[config.mk]
export PLATFORM = asap7
export DESIGN_NAME = seg_scan_driver
export DESIGN_NICKNAME = d
export VERILOG_FILES = /design/src/rtl/seg_pkg.sv /design/src/rtl/hex7seg_dec.sv /design/src/rtl/seg_scan_driver.sv
export SDC_FILE = /design/constraint.sdc
export NUM_CORES = 1
export LEC_CHECK = 0
export ABC_AREA = 0
export BUFFER_PORTS_ARGS = -buffer_cell BUFx2_ASAP7_75t_R
export CAP_MARGIN = 20
export CORE_ASPECT_RATIO = 1.4
export CORE_MARGIN = 2.5
export CORE_UTILIZATION = 56
export CORNER = TC
export DETAILED_ROUTE_END_ITERATION = 6
export GPL_ROUTABILITY_DRIVEN = 1
export PLACE_DENSITY = 0.81
export SLEW_MARGIN = 20
export SYNTH_ARGS = -nofsm -noshare
export SYNTH_HDL_FRONTEND = slang
export SYNTH_SLANG_ARGS = --single-unit
[constraint.sdc]
# times in ps, capacitances in fF
create_clock -name i_clk -period 315 [get_ports i_clk]
set_clock_uncertainty 20 [all_clocks]
set_input_delay 15.75 -clock i_clk [delete_from_list [all_inputs] [get_ports i_clk]]
set_output_delay 15.75 -clock i_clk [all_outputs]
set_load 5 [all_outputs]
[src/rtl/seg_pkg.sv]
// Shared constants for the 7-segment display blocks.
// Contents: default widths, all-dark segment code and the active-low hex glyph table.
package seg_pkg;

  localparam int unsigned DIGITS_DEF = 8;
  localparam int unsigned DATA_W_DEF = 4;
  localparam int unsigned SEG_W      = 7;

  // All segments dark (active-low).
  localparam logic [SEG_W-1:0] SEG_OFF = 7'h7F;

  // Active-low {g,f,e,d,c,b,a} glyphs, entry n at index n (entry 0 is the LSB slice).
  localparam logic [15:0][SEG_W-1:0] HEX7 = {
    7'h0E, 7'h06, 7'h21, 7'h46,   // F E D C
    7'h03, 7'h08, 7'h10, 7'h00,   // B A 9 8
    7'h78, 7'h02, 7'h12, 7'h19,   // 7 6 5 4
    7'h30, 7'h24, 7'h79, 7'h40    // 3 2 1 0
  };

endpackage

[src/rtl/hex7seg_dec.sv]
// Combinational hex-to-7-segment decoder (active-low gfedcba).
// Ports:
//   i_data   in   DATA_W  nibble to display
//   o_seg_c  out  7       active-low segment pattern (combinational)
module hex7seg_dec
  import seg_pkg::*;
#(
  parameter int unsigned DATA_W = DATA_W_DEF
) (
  input  logic [DATA_W-1:0] i_data,
  output logic [SEG_W-1:0]  o_seg_c
);

  // Table lookup; the index is normalised to the 16-entry table width.
  always_comb begin
    o_seg_c = HEX7[4'(i_data)];
  end

endmodule

[src/rtl/seg_scan_driver.sv]
// Multiplexed common-anode 7-segment scan driver.
// Walks the register-file read address across all digits, latches the returned nibble
// one cycle into each slot, and lights one digit at a time with a blanking gap at the
// end of every slot to avoid ghosting.
// Ports:
//   i_clk         in   1       system clock, rising edge
//   i_rst         in   1       synchronous reset, active-high
//   i_scan_en     in   1       1 = scan runs; 0 = counters frozen, display dark
//   i_rd_data     in   DATA_W  nibble returned by the register file (combinational read)
//   o_rd_addr     out  ADDR_W  register-file read address (current digit index)
//   o_an_n        out  DIGITS  digit enables, active-low, at most one low
//   o_seg_n       out  7       segments {g,f,e,d,c,b,a}, active-low
//   o_frame_done  out  1       pulse in the final cycle of the last digit slot
module seg_scan_driver
  import seg_pkg::*;
#(
  parameter int unsigned DIGITS  = DIGITS_DEF,
  parameter int unsigned ADDR_W  = 3,
  parameter int unsigned DATA_W  = DATA_W_DEF,
  parameter int unsigned CLK_DIV = 8,
  parameter int unsigned BLANK   = 2
) (
  input  logic              i_clk,
  input  logic              i_rst,
  input  logic              i_scan_en,
  input  logic [DATA_W-1:0] i_rd_data,
  output logic [ADDR_W-1:0] o_rd_addr,
  output logic [DIGITS-1:0] o_an_n,
  output logic [SEG_W-1:0]  o_seg_n,
  output logic              o_frame_done
);

  localparam int unsigned P_W = (CLK_DIV > 1) ? $clog2(CLK_DIV) : 1;

  localparam logic [P_W-1:0]    P_LAST   = P_W'(CLK_DIV - 1);
  localparam logic [P_W-1:0]    P_LATCH  = P_W'(1);
  localparam logic [P_W-1:0]    P_ON     = P_W'(2);
  localparam logic [P_W-1:0]    P_OFF    = P_W'(CLK_DIV - 1 - BLANK);
  localparam logic [ADDR_W-1:0] IDX_LAST = ADDR_W'(DIGITS - 1);

  logic [P_W-1:0]    r_p;
  logic [ADDR_W-1:0] r_idx;
  logic [DATA_W-1:0] r_data_q;
  logic [DIGITS-1:0] r_an_n;
  logic [SEG_W-1:0]  r_seg_n;

  logic [P_W-1:0]    w_p_nx;
  logic [ADDR_W-1:0] w_idx_nx;
  logic [DATA_W-1:0] w_data_nx;
  logic [DIGITS-1:0] w_an_nx;
  logic [SEG_W-1:0]  w_seg_nx;
  logic [SEG_W-1:0]  w_seg_dec;
  logic              w_p_last;
  logic              w_idx_last;

  assign w_p_last   = (r_p == P_LAST);
  assign w_idx_last = (r_idx == IDX_LAST);

  // Glyph for the value that will be held in the latch after this edge.
  hex7seg_dec #(
    .DATA_W (DATA_W)
  ) u_dec (
    .i_data  (w_data_nx),
    .o_seg_c (w_seg_dec)
  );

  // Next-state: phase/digit counters, nibble latch, and the registered drive pattern.
  // The drive pattern is computed from the next phase so the lit window lines up
  // with the phase the counter shows during that cycle.
  always_comb begin
    w_p_nx    = r_p;
    w_idx_nx  = r_idx;
    w_data_nx = r_data_q;
    w_an_nx   = '1;
    w_seg_nx  = SEG_OFF;

    if (i_scan_en) begin
      if (w_p_last) begin
        w_p_nx   = '0;
        w_idx_nx = w_idx_last ? '0 : r_idx + ADDR_W'(1);
      end else begin
        w_p_nx = r_p + P_W'(1);
      end

      // Address has been stable since the slot boundary, so the read is settled here.
      if (r_p == P_LATCH) begin
        w_data_nx = i_rd_data;
      end

      if ((w_p_nx >= P_ON) && (w_p_nx <= P_OFF)) begin
        w_an_nx  = ~(DIGITS'(1) << w_idx_nx);
        w_seg_nx = w_seg_dec;
      end
    end
  end

  // State and output registers.
  always_ff @(posedge i_clk) begin
    if (i_rst) begin
      r_p      <= '0;
      r_idx    <= '0;
      r_data_q <= '0;
      r_an_n   <= '1;
      r_seg_n  <= SEG_OFF;
    end else begin
      r_p      <= w_p_nx;
      r_idx    <= w_idx_nx;
      r_data_q <= w_data_nx;
      r_an_n   <= w_an_nx;
      r_seg_n  <= w_seg_nx;
    end
  end

  assign o_rd_addr = r_idx;
  assign o_an_n    = r_an_n;
  assign o_seg_n   = r_seg_n;

  // Qualified by the live enable so a frozen final slot never reports completion.
  assign o_frame_done = i_scan_en & ~i_rst & w_p_last & w_idx_last;

endmodule

==> out/results.ini, run 1 <==
[timing]
finalCriticalPeriod_ps=324.7
final.setup.worst_slack_ps=-9.699
rsz0062_at_grt=yes
fin_tns_setup_ps=-9.699
fin_crit_sh_pct=103.1
finalMaxSlewViolations=0
max_freq_mhz=3080
slew-limit-headroom_pct=72.68
worst_slew_pin_slew_ps=87.42
final_hold_viol_count=0
setup_viol=1

[synthesis]
ys_types=30
ys_seq_area_share_pct=36.71
synth-simple-area-share_pct=29.74
netlist_top_cells_count=29 x INVx1, 25 x DFFHQNx1, 13 x AO21x1, 12 x AND2x2, 12 x OR3x1
async_reset_ff_share_pct=0
synthXorXnorAreaFrac_pct=4.112
syn_inst=161
yosys.area.top_type_share_pct=36.71
synth.most_common_cell=INVx1
synth.cell_area_um2=19.86
syn_avg_cell_area_um2=0.1233
synth_nets=168
ys.warnings.count=1
synth_compound_area_share_pct=17.69
ys.flop_type=DFFHQNx1
synth_fa_ha_area_share_pct=0
synth_top_area_cell=DFFHQNx1
ys_seq_elements=25
synth_comb_area_leader=simple AND/OR/NAND/NOR gates
yosys-top-cells-area=DFFHQNx1 37%, INVx1 6.4%, AO21x1 5.7%, AND2x2 5.3%, OR3x1 5.3%

[status]
outcome=finished, violations left
violations=setup timing

[routing]
drc_errors=0
drt_iter0_markers=15
avgViaCountPerCell=5.739
m4_length_um=32
routedWlPerCell_um=1.449
num_vias=1406
wl_um=355
wl_m3_um=197
dr.pass1.iters=2
wirelength_m2_um=113
drtAntennaViolNets=0

[pwr]
powerDensity_nw_per_um2=7626
p_leak_nw=22.67
power_mw=0.1806
vdd_drop_max_mv=2.870

[clock_network]
root_buffer=BUFx2
cts_tree=built
cts_num_sinks=25
clk_latency_ps=49
cts.htree.levels=1
cts_buffers=3
cts_buffer_depth=2
clk_pin_slew_ps=40

[setup_path]
arrival_ps=289
crit_path_start_kind=flop
cp_max_fo=2
cpMaxStageDelayCell=DFFHQNx1
cp_cell_sequence=BUFx3 -> OR3x1 -> OR3x1 -> OR2x2 -> OR3x1 -> INVx1 -> BUFx3
end_kind=output port
crit_required_ps=279
slowest_delay_ps=62
critPathKind=reg -> out
cp_common_cell=OR3x1

[final_layout]
drive_above_1_share_pct=38.97
layout.nets=203
antenna_cells=0
syn_to_final_growth_pct=19.24

[floorplanning]
die_area_um2=120.8
initial_core_util_pct=59.22
rows=25
coreArea_um2=33.53
fp.dieH_um=12.05
die_x_um=10.03
ios=26

[global_routing]
overflow=0
grt_first_pass_wirelength_um=579
grt_usage_pct=3.575
grt_max_degree=14
grt_pass1_vias=1346

[hold_path]
hold_path_class=in -> reg

[place]
dp_slack_ps=2.823
place_congestion=0.4701
port_buffers=25
dp_hpwl_um=289.4

[job]
maxCapViolations=0

through the flow:
step           instances  hold WS, ps  utilization [%]  cell area, um2
3_5_place_dp         231        16.85            67.13           22.51
2_1_floorplan        161       -7.110                -           19.86
5_1_grt              245       0.9521            70.61           23.68
4_1_cts              245        1.949            70.57           23.66
6_report             245        3.175            70.61           23.68
3_3_place_gp         231        16.87            67.13           22.51
worst paths after layout:
kind | slack (ps) | endpoint | cells after the start | start
max | -10 | o_frame_done | 7 | r_p[2]$_SDFFE_PP0P_
min | 3 | o_rd_addr[1]$_SDFFE_PP0P_ | 4 | i_rst
max reg2reg | 9 | o_seg_n[5]$_SDFF_PP1_ | 6 | r_p[1]$_SDFFE_PP0P_
min reg2reg | 59 | o_an_n[7]$_SDFF_PP1_ | 1 | o_rd_addr[2]$_SDFFE_PP0P_
critical path, delay by kind of cell, from the launching register on:
kind,cells,cell delay [ps]
AND/OR/NAND/NOR,4,119
flip-flops,1,62
buffers and inverters,3,57
state kept, by name, summed over array words and instances (netlist names):
register and cells:
r_p 3, o_seg_n 7, o_rd_addr 3, o_an_n 8, r_data_q 4
layout by cell type, fill, tap and decap left out, types with 6 or more instances in the layout:
cell,instances
NAND2x1,8
AND2x2,12
OR3x1,12
DFFHQNx1,24
BUFx3,11
AND3x1,9
INVx1,29
AO21x1,11
OR2x2,6
BUFx2,32
where the power goes:
part / switching [mW] / internal [mW] / leakage [nW]
Combinational: 0.0226 / 0.0186 / 16.9
Sequential: 0.00188 / 0.0978 / 5.48
Clock: 0.0266 / 0.0130 / 0.273
Total: 0.0511 / 0.129 / 22.7
metal layers:
layer	vias to the layer above	track usage (%)	part of all wire, %
M6	0	0	0
M7	-	0	0
M4	19	1.584	9.0
M3	70	8.323	55
M1	601	-	-
M5	0	1.079	3.4
M2	716	6.069	32
kinds of logic after synthesis:
kind of cell           Yosys count
AND/OR/NAND/NOR                 64
buffers and inverters           39
XOR/XNOR                         5
flip-flops                      25
AO/OA/AOI/OAI                   28
timing repair:
action                                  in CTS  in global routing
gates resized for setup                      3                  1
gates cloned                                 0                  0
pin swaps                                    3                  3
endpoints found under the hold margin       10                  0
setup buffers                                6                  1
hold buffers                                 4                  0
endpoints found under the setup margin       1                  4
layout make-up:
| cell class | count | area (um2) |
|---|---|---|
| inverters | 30 | 1.356 |
| repair buffers | 39 | 3.003 |
| clock buffers | 4 | 0.2916 |
| fillers | 202 | 9.856 |
| well taps | 50 | 1.458 |
| flip-flops and latches | 25 | 7.305 |
| multi-input cells | 97 | 10.26 |
No activity file was read; power rests on OpenSTA's default activity.
==> run 2, diff against run 1 <==
CAP_MARGIN = default   (was 20)
SKIP_CTS_REPAIR_TIMING = 1   (was default)
==> out/results.ini, run 2 (same netlist as run 1, synthesis figures left out) <==
[status]
outcome=finished, violations left
violations=setup timing

[final_layout]
layout_commonest_cell=BUFx2
final_cell_mix=32 x BUFx2, 29 x INVx1, 24 x DFFHQNx1
drive_above_1_share_pct=40.40
layout.nets=206
largest_reg_flops=8
post-route-util_pct=71.43
antenna_cells=0
syn_to_final_growth_pct=20.63

[setup_path]
slowest_delay_ps=61
crit_path_start_kind=flop
arrival_ps=297
crit_required_ps=279
cpMaxStageDelayCell=DFFHQNx1
cp_max_fo=3
cp_common_cell=OR3x1
critical_path.top_delay_family=simple AND/OR/NAND/NOR gates
crit_cells=7
cp_num_buf_inv=3
critPathKind=reg -> out
cp_cell_sequence=BUFx3 -> OR3x1 -> OR3x1 -> OR2x2 -> OR3x1 -> INVx1 -> BUFx3
reg2reg_depth=8
end_kind=output port

[pwr]
powerDensity_nw_per_um2=7613
seq_power_share_pct=54.8
internal_power_mw=0.1308
power.switching_mw=0.05156
p_leak_nw=23.05
power_mw=0.1824
comb_power_share_pct=23.5
vdd_drop_max_mv=2.984
clockPowerShare_pct=21.8
sw_frac_of_total_pct=28.27

[floorplanning]
fp.dieH_um=12.05
rows=25
ios=26
initial_core_util_pct=59.22
coreArea_um2=33.53
die_area_um2=120.8
die_x_um=10.03

[clock_network]
cts_buffers=3
cts.htree.levels=1
cts_tree=built
cts_buffer_depth=2
clk_pin_slew_ps=40
cts_num_sinks=25
clk_latency_ps=49
root_buffer=BUFx2

[routing]
num_vias=1429
routedWlPerCell_um=1.444
drt_iter0_markers=22
drc_errors=0
drtAntennaViolNets=0
dr.pass1.iters=2
avgViaCountPerCell=5.762
wl_um=358

[timing]
final.setup.worst_slack_ps=-17.37
fin_tns_setup_ps=-17.37
max_freq_mhz=3009
finalMaxSlewViolations=0
fin_crit_sh_pct=105.5
finalCriticalPeriod_ps=332.4
final_hold_viol_count=0
slew-limit-headroom_pct=72.54
worst_slew_pin_slew_ps=87.87
setup_viol=1
rsz0062_at_grt=yes

[place]
dp_slack_ps=2.823
place_congestion=0.4701
dp_hpwl_um=289.4
port_buffers=25

[job]
maxCapViolations=0

[global_routing]
overflow=0
grt_pass1_vias=1315
grt_usage_pct=3.496
grt_first_pass_wirelength_um=563
grt_max_degree=14

[hold_path]
hold_depth=4
hold_path_class=in -> reg

[run 2: cell types whose count changed in the layout (fill, tap and decap cells not counted)]
| cell | before | now |
|---|---|---|
| OR3x2 | 0 | 1 |
| OR3x1 | 12 | 11 |
| BUFx3 | 11 | 14 |
[run 2: path summary, 6_finish.rpt]
kind	startpoint	endpoint	slack, ps
hold reg to reg	r_p[1]$_SDFFE_PP0P_	r_p[2]$_SDFFE_PP0P_	55
hold / removal	i_rst	o_rd_addr[1]$_SDFFE_PP0P_	4
setup / recovery	r_p[2]$_SDFFE_PP0P_	o_frame_done	-17
setup reg to reg	r_p[0]$_SDFFE_PP0P_	o_seg_n[3]$_SDFF_PP1_	14
[run 2: power by group through the flow]
stage          sequential [mW]  combinational (mW)  clock (mW)
6_report                0.0999              0.0428      0.0397
5_1_grt                  0.100              0.0445      0.0435
4_1_cts                  0.100              0.0384      0.0407
3_5_place_dp             0.104              0.0384           0
3_3_place_gp             0.104              0.0375           0
2_1_floorplan            0.104              0.0350           0
[run 2: final cells by class]
cell class	count	area, um2
Multi-Input combinational cell	97	10.28
Fill cell	197	9.579
Sequential cell	25	7.305
Timing Repair Buffer	42	3.266
Tap cell	50	1.458
Inverter	30	1.356
Clock buffer	4	0.2916
[run 2: routing by layer]
layer	global-route usage (%)	wire length, um	share of wire (%)
M5	1.145	13	3.6
M4	1.786	32	8.9
M6	0	0	0
M7	0	0	0
M2	5.920	114	32
M3	7.908	198	55
[run 2: metrics by stage]
stage,hold WS (ps),instance area [um2],instances
after detailed placement,16.85,22.51,231
after global routing,2.652,23.95,248
final,4.138,23.95,248
after global placement,16.87,22.51,231
after floorplan,-7.110,19.86,161
after CTS,-44.99,22.80,235
[run 2: worst register-to-register path, stage by stage (launching register included)]
cell and delay (ps):
DFFHQNx1 61, BUFx3 24, BUFx3 18, BUFx3 18
OR3x2 51, AOI21x1 39, BUFx3 31, NAND2x1 11
AOI22x1 15
==> run 3, diff against run 2 <==
CELL_PAD_IN_SITES_DETAIL_PLACEMENT = 0   (was default)
CELL_PAD_IN_SITES_GLOBAL_PLACEMENT = 1   (was default)
CORE_UTILIZATION = 43   (was 56)
PLACE_DENSITY = default   (was 0.81)
PLACE_DENSITY_LB_ADDON = 0.1   (was default)
==> out/results.ini, run 3 (same netlist as run 1, synthesis figures left out) <==
[status]
outcome=complete, no violations

[global_routing]
grt_pass1_vias=1251
overflow=0
grt_first_pass_wirelength_um=563
grt_usage_pct=3.058
grt_max_degree=15

[pwr]
p_leak_nw=22.53
vdd_drop_max_mv=3.801
powerDensity_nw_per_um2=8041
power_mw=0.1925

[final_layout]
syn_to_final_growth_pct=20.56
final_cell_mix=32 x BUFx2, 29 x INVx1, 23 x DFFHQNx1
n_fill_cell=231
post-route-util_pct=53.92
largest_reg_flops=8
layout.nets=202
drive_above_1_share_pct=38.66
layout_commonest_cell=BUFx2
antenna_cells=0
instances_no_fill=252

[routing]
drc_errors=0
drtAntennaViolNets=0
routedWlPerCell_um=1.409
dr.pass1.iters=2
wl_um=355
drt_iter0_markers=7
avgViaCountPerCell=5.369
num_vias=1353

[setup_path]
r2r_setup_slack_ps=15
crit_path_start_kind=flop
critPathKind=reg -> out
r2r-start=r_p[1]$_SDFFE_PP0P_
crit_required_ps=279
cp_max_fo=3
arrival_ps=279
end_kind=output port
reg2reg_depth=7
rr_endpoint=o_seg_n[5]$_SDFF_PP1_

[clock_network]
root_buffer=BUFx2
cts.htree.levels=1
cts_tree=built
cts_num_sinks=25
cts_buffers=3
clk_latency_ps=49
clk_pin_slew_ps=44
cts_buffer_depth=2

[timing]
fin_crit_sh_pct=99.79
final_hold_viol_count=0
fin_tns_setup_ps=0
rsz0062_at_grt=yes
final.setup.worst_slack_ps=0.6656
finalMaxSlewViolations=0
slew-limit-headroom_pct=73.21
max_freq_mhz=3181
worst_slew_pin_slew_ps=85.71
setup_viol=0
finalCriticalPeriod_ps=314.3

[floorplanning]
coreArea_um2=44.40
initial_core_util_pct=44.73
die_area_um2=140.1
ios=26
die_x_um=10.74
rows=29
fp.dieH_um=13.04

[place]
place_congestion=0.4974
placed_cells=239
port_buffers=25
dp_hpwl_um=291.5
dp_slack_ps=10.09

[hold_path]
hold_depth=4
min_from=i_scan_en
hold_end=r_p[0]$_SDFFE_PP0P_
hold_path_class=in -> reg

[job]
maxCapViolations=0

-- run 3: cell count changes in the layout (fill, tap and decap cells not counted) --
cell and delta:
DFFHQNx2 +1, BUFx10 +1, OR3x1 +1, DFFHQNx1 -1
AO21x2 -1, OR3x2 -1, BUFx3 -5, AO21x1 +1
-- run 3: critical path: stages (launching register included) --
cell and delay, ps:
DFFHQNx2 68, OR3x1 35, OR3x1 36, OR2x2 29, OR3x1 29, INVx1 9, BUFx3 22
-- run 3: area by class of cell --
class                   instances  area, um2  share of cell area (%)
multi-input cells              97      10.25                   42.81
flip-flops and latches         25      7.319                   30.57
repair buffers                 38      2.901                   12.12
well taps                      58      1.691                   7.065
inverters                      30      1.356                   5.664
clock buffers                   4     0.4228                   1.766
-- run 3: how the worst max path moves through the flow --
stage	startpoint	endpoint	slack, ps	depth (start not counted)
finish	r_p[2]$_SDFFE_PP0P_	o_frame_done	0.7	6
global placement	r_p[1]$_SDFFE_PP0P_	o_seg_n[0]$_SDFF_PP1_	17	5
detailed placement	r_p[1]$_SDFFE_PP0P_	o_seg_n[0]$_SDFF_PP1_	10	5
global route	r_p[1]$_SDFFE_PP0P_	o_frame_done	-8	6
CTS	r_p[1]$_SDFFE_PP0P_	o_frame_done	-28	6
floorplan	r_p[2]$_SDFFE_PP0P_	o_frame_done	26	6
-- run 3: metrics by stage --
step	area [um2]	hold slack, ps
global placement	22.74	17.27
finish	23.94	3.353
global route	23.94	2.898
CTS	23.17	-46.33
detailed placement	22.74	16.78
floorplan	19.86	-7.110
-- run 3: per-layer routing --
| metal | track usage (%) | routed length, um | vias up |
|---|---|---|---|
| M6 | 0 | 0 | 0 |
| M7 | 0 | 0 | - |
| M2 | 6.239 | 144 | 703 |
| M3 | 6.099 | 171 | 41 |
| M5 | 1.047 | 10 | 0 |
| M1 | - | - | 599 |
| M4 | 1.461 | 27 | 10 |
-- run 3: report_power, final --
group	internal, mW	total [mW]	switching, mW
sequential	0.0978	0.0997	0.00190
clock	0.0232	0.0518	0.0286
combinational	0.0186	0.0410	0.0224
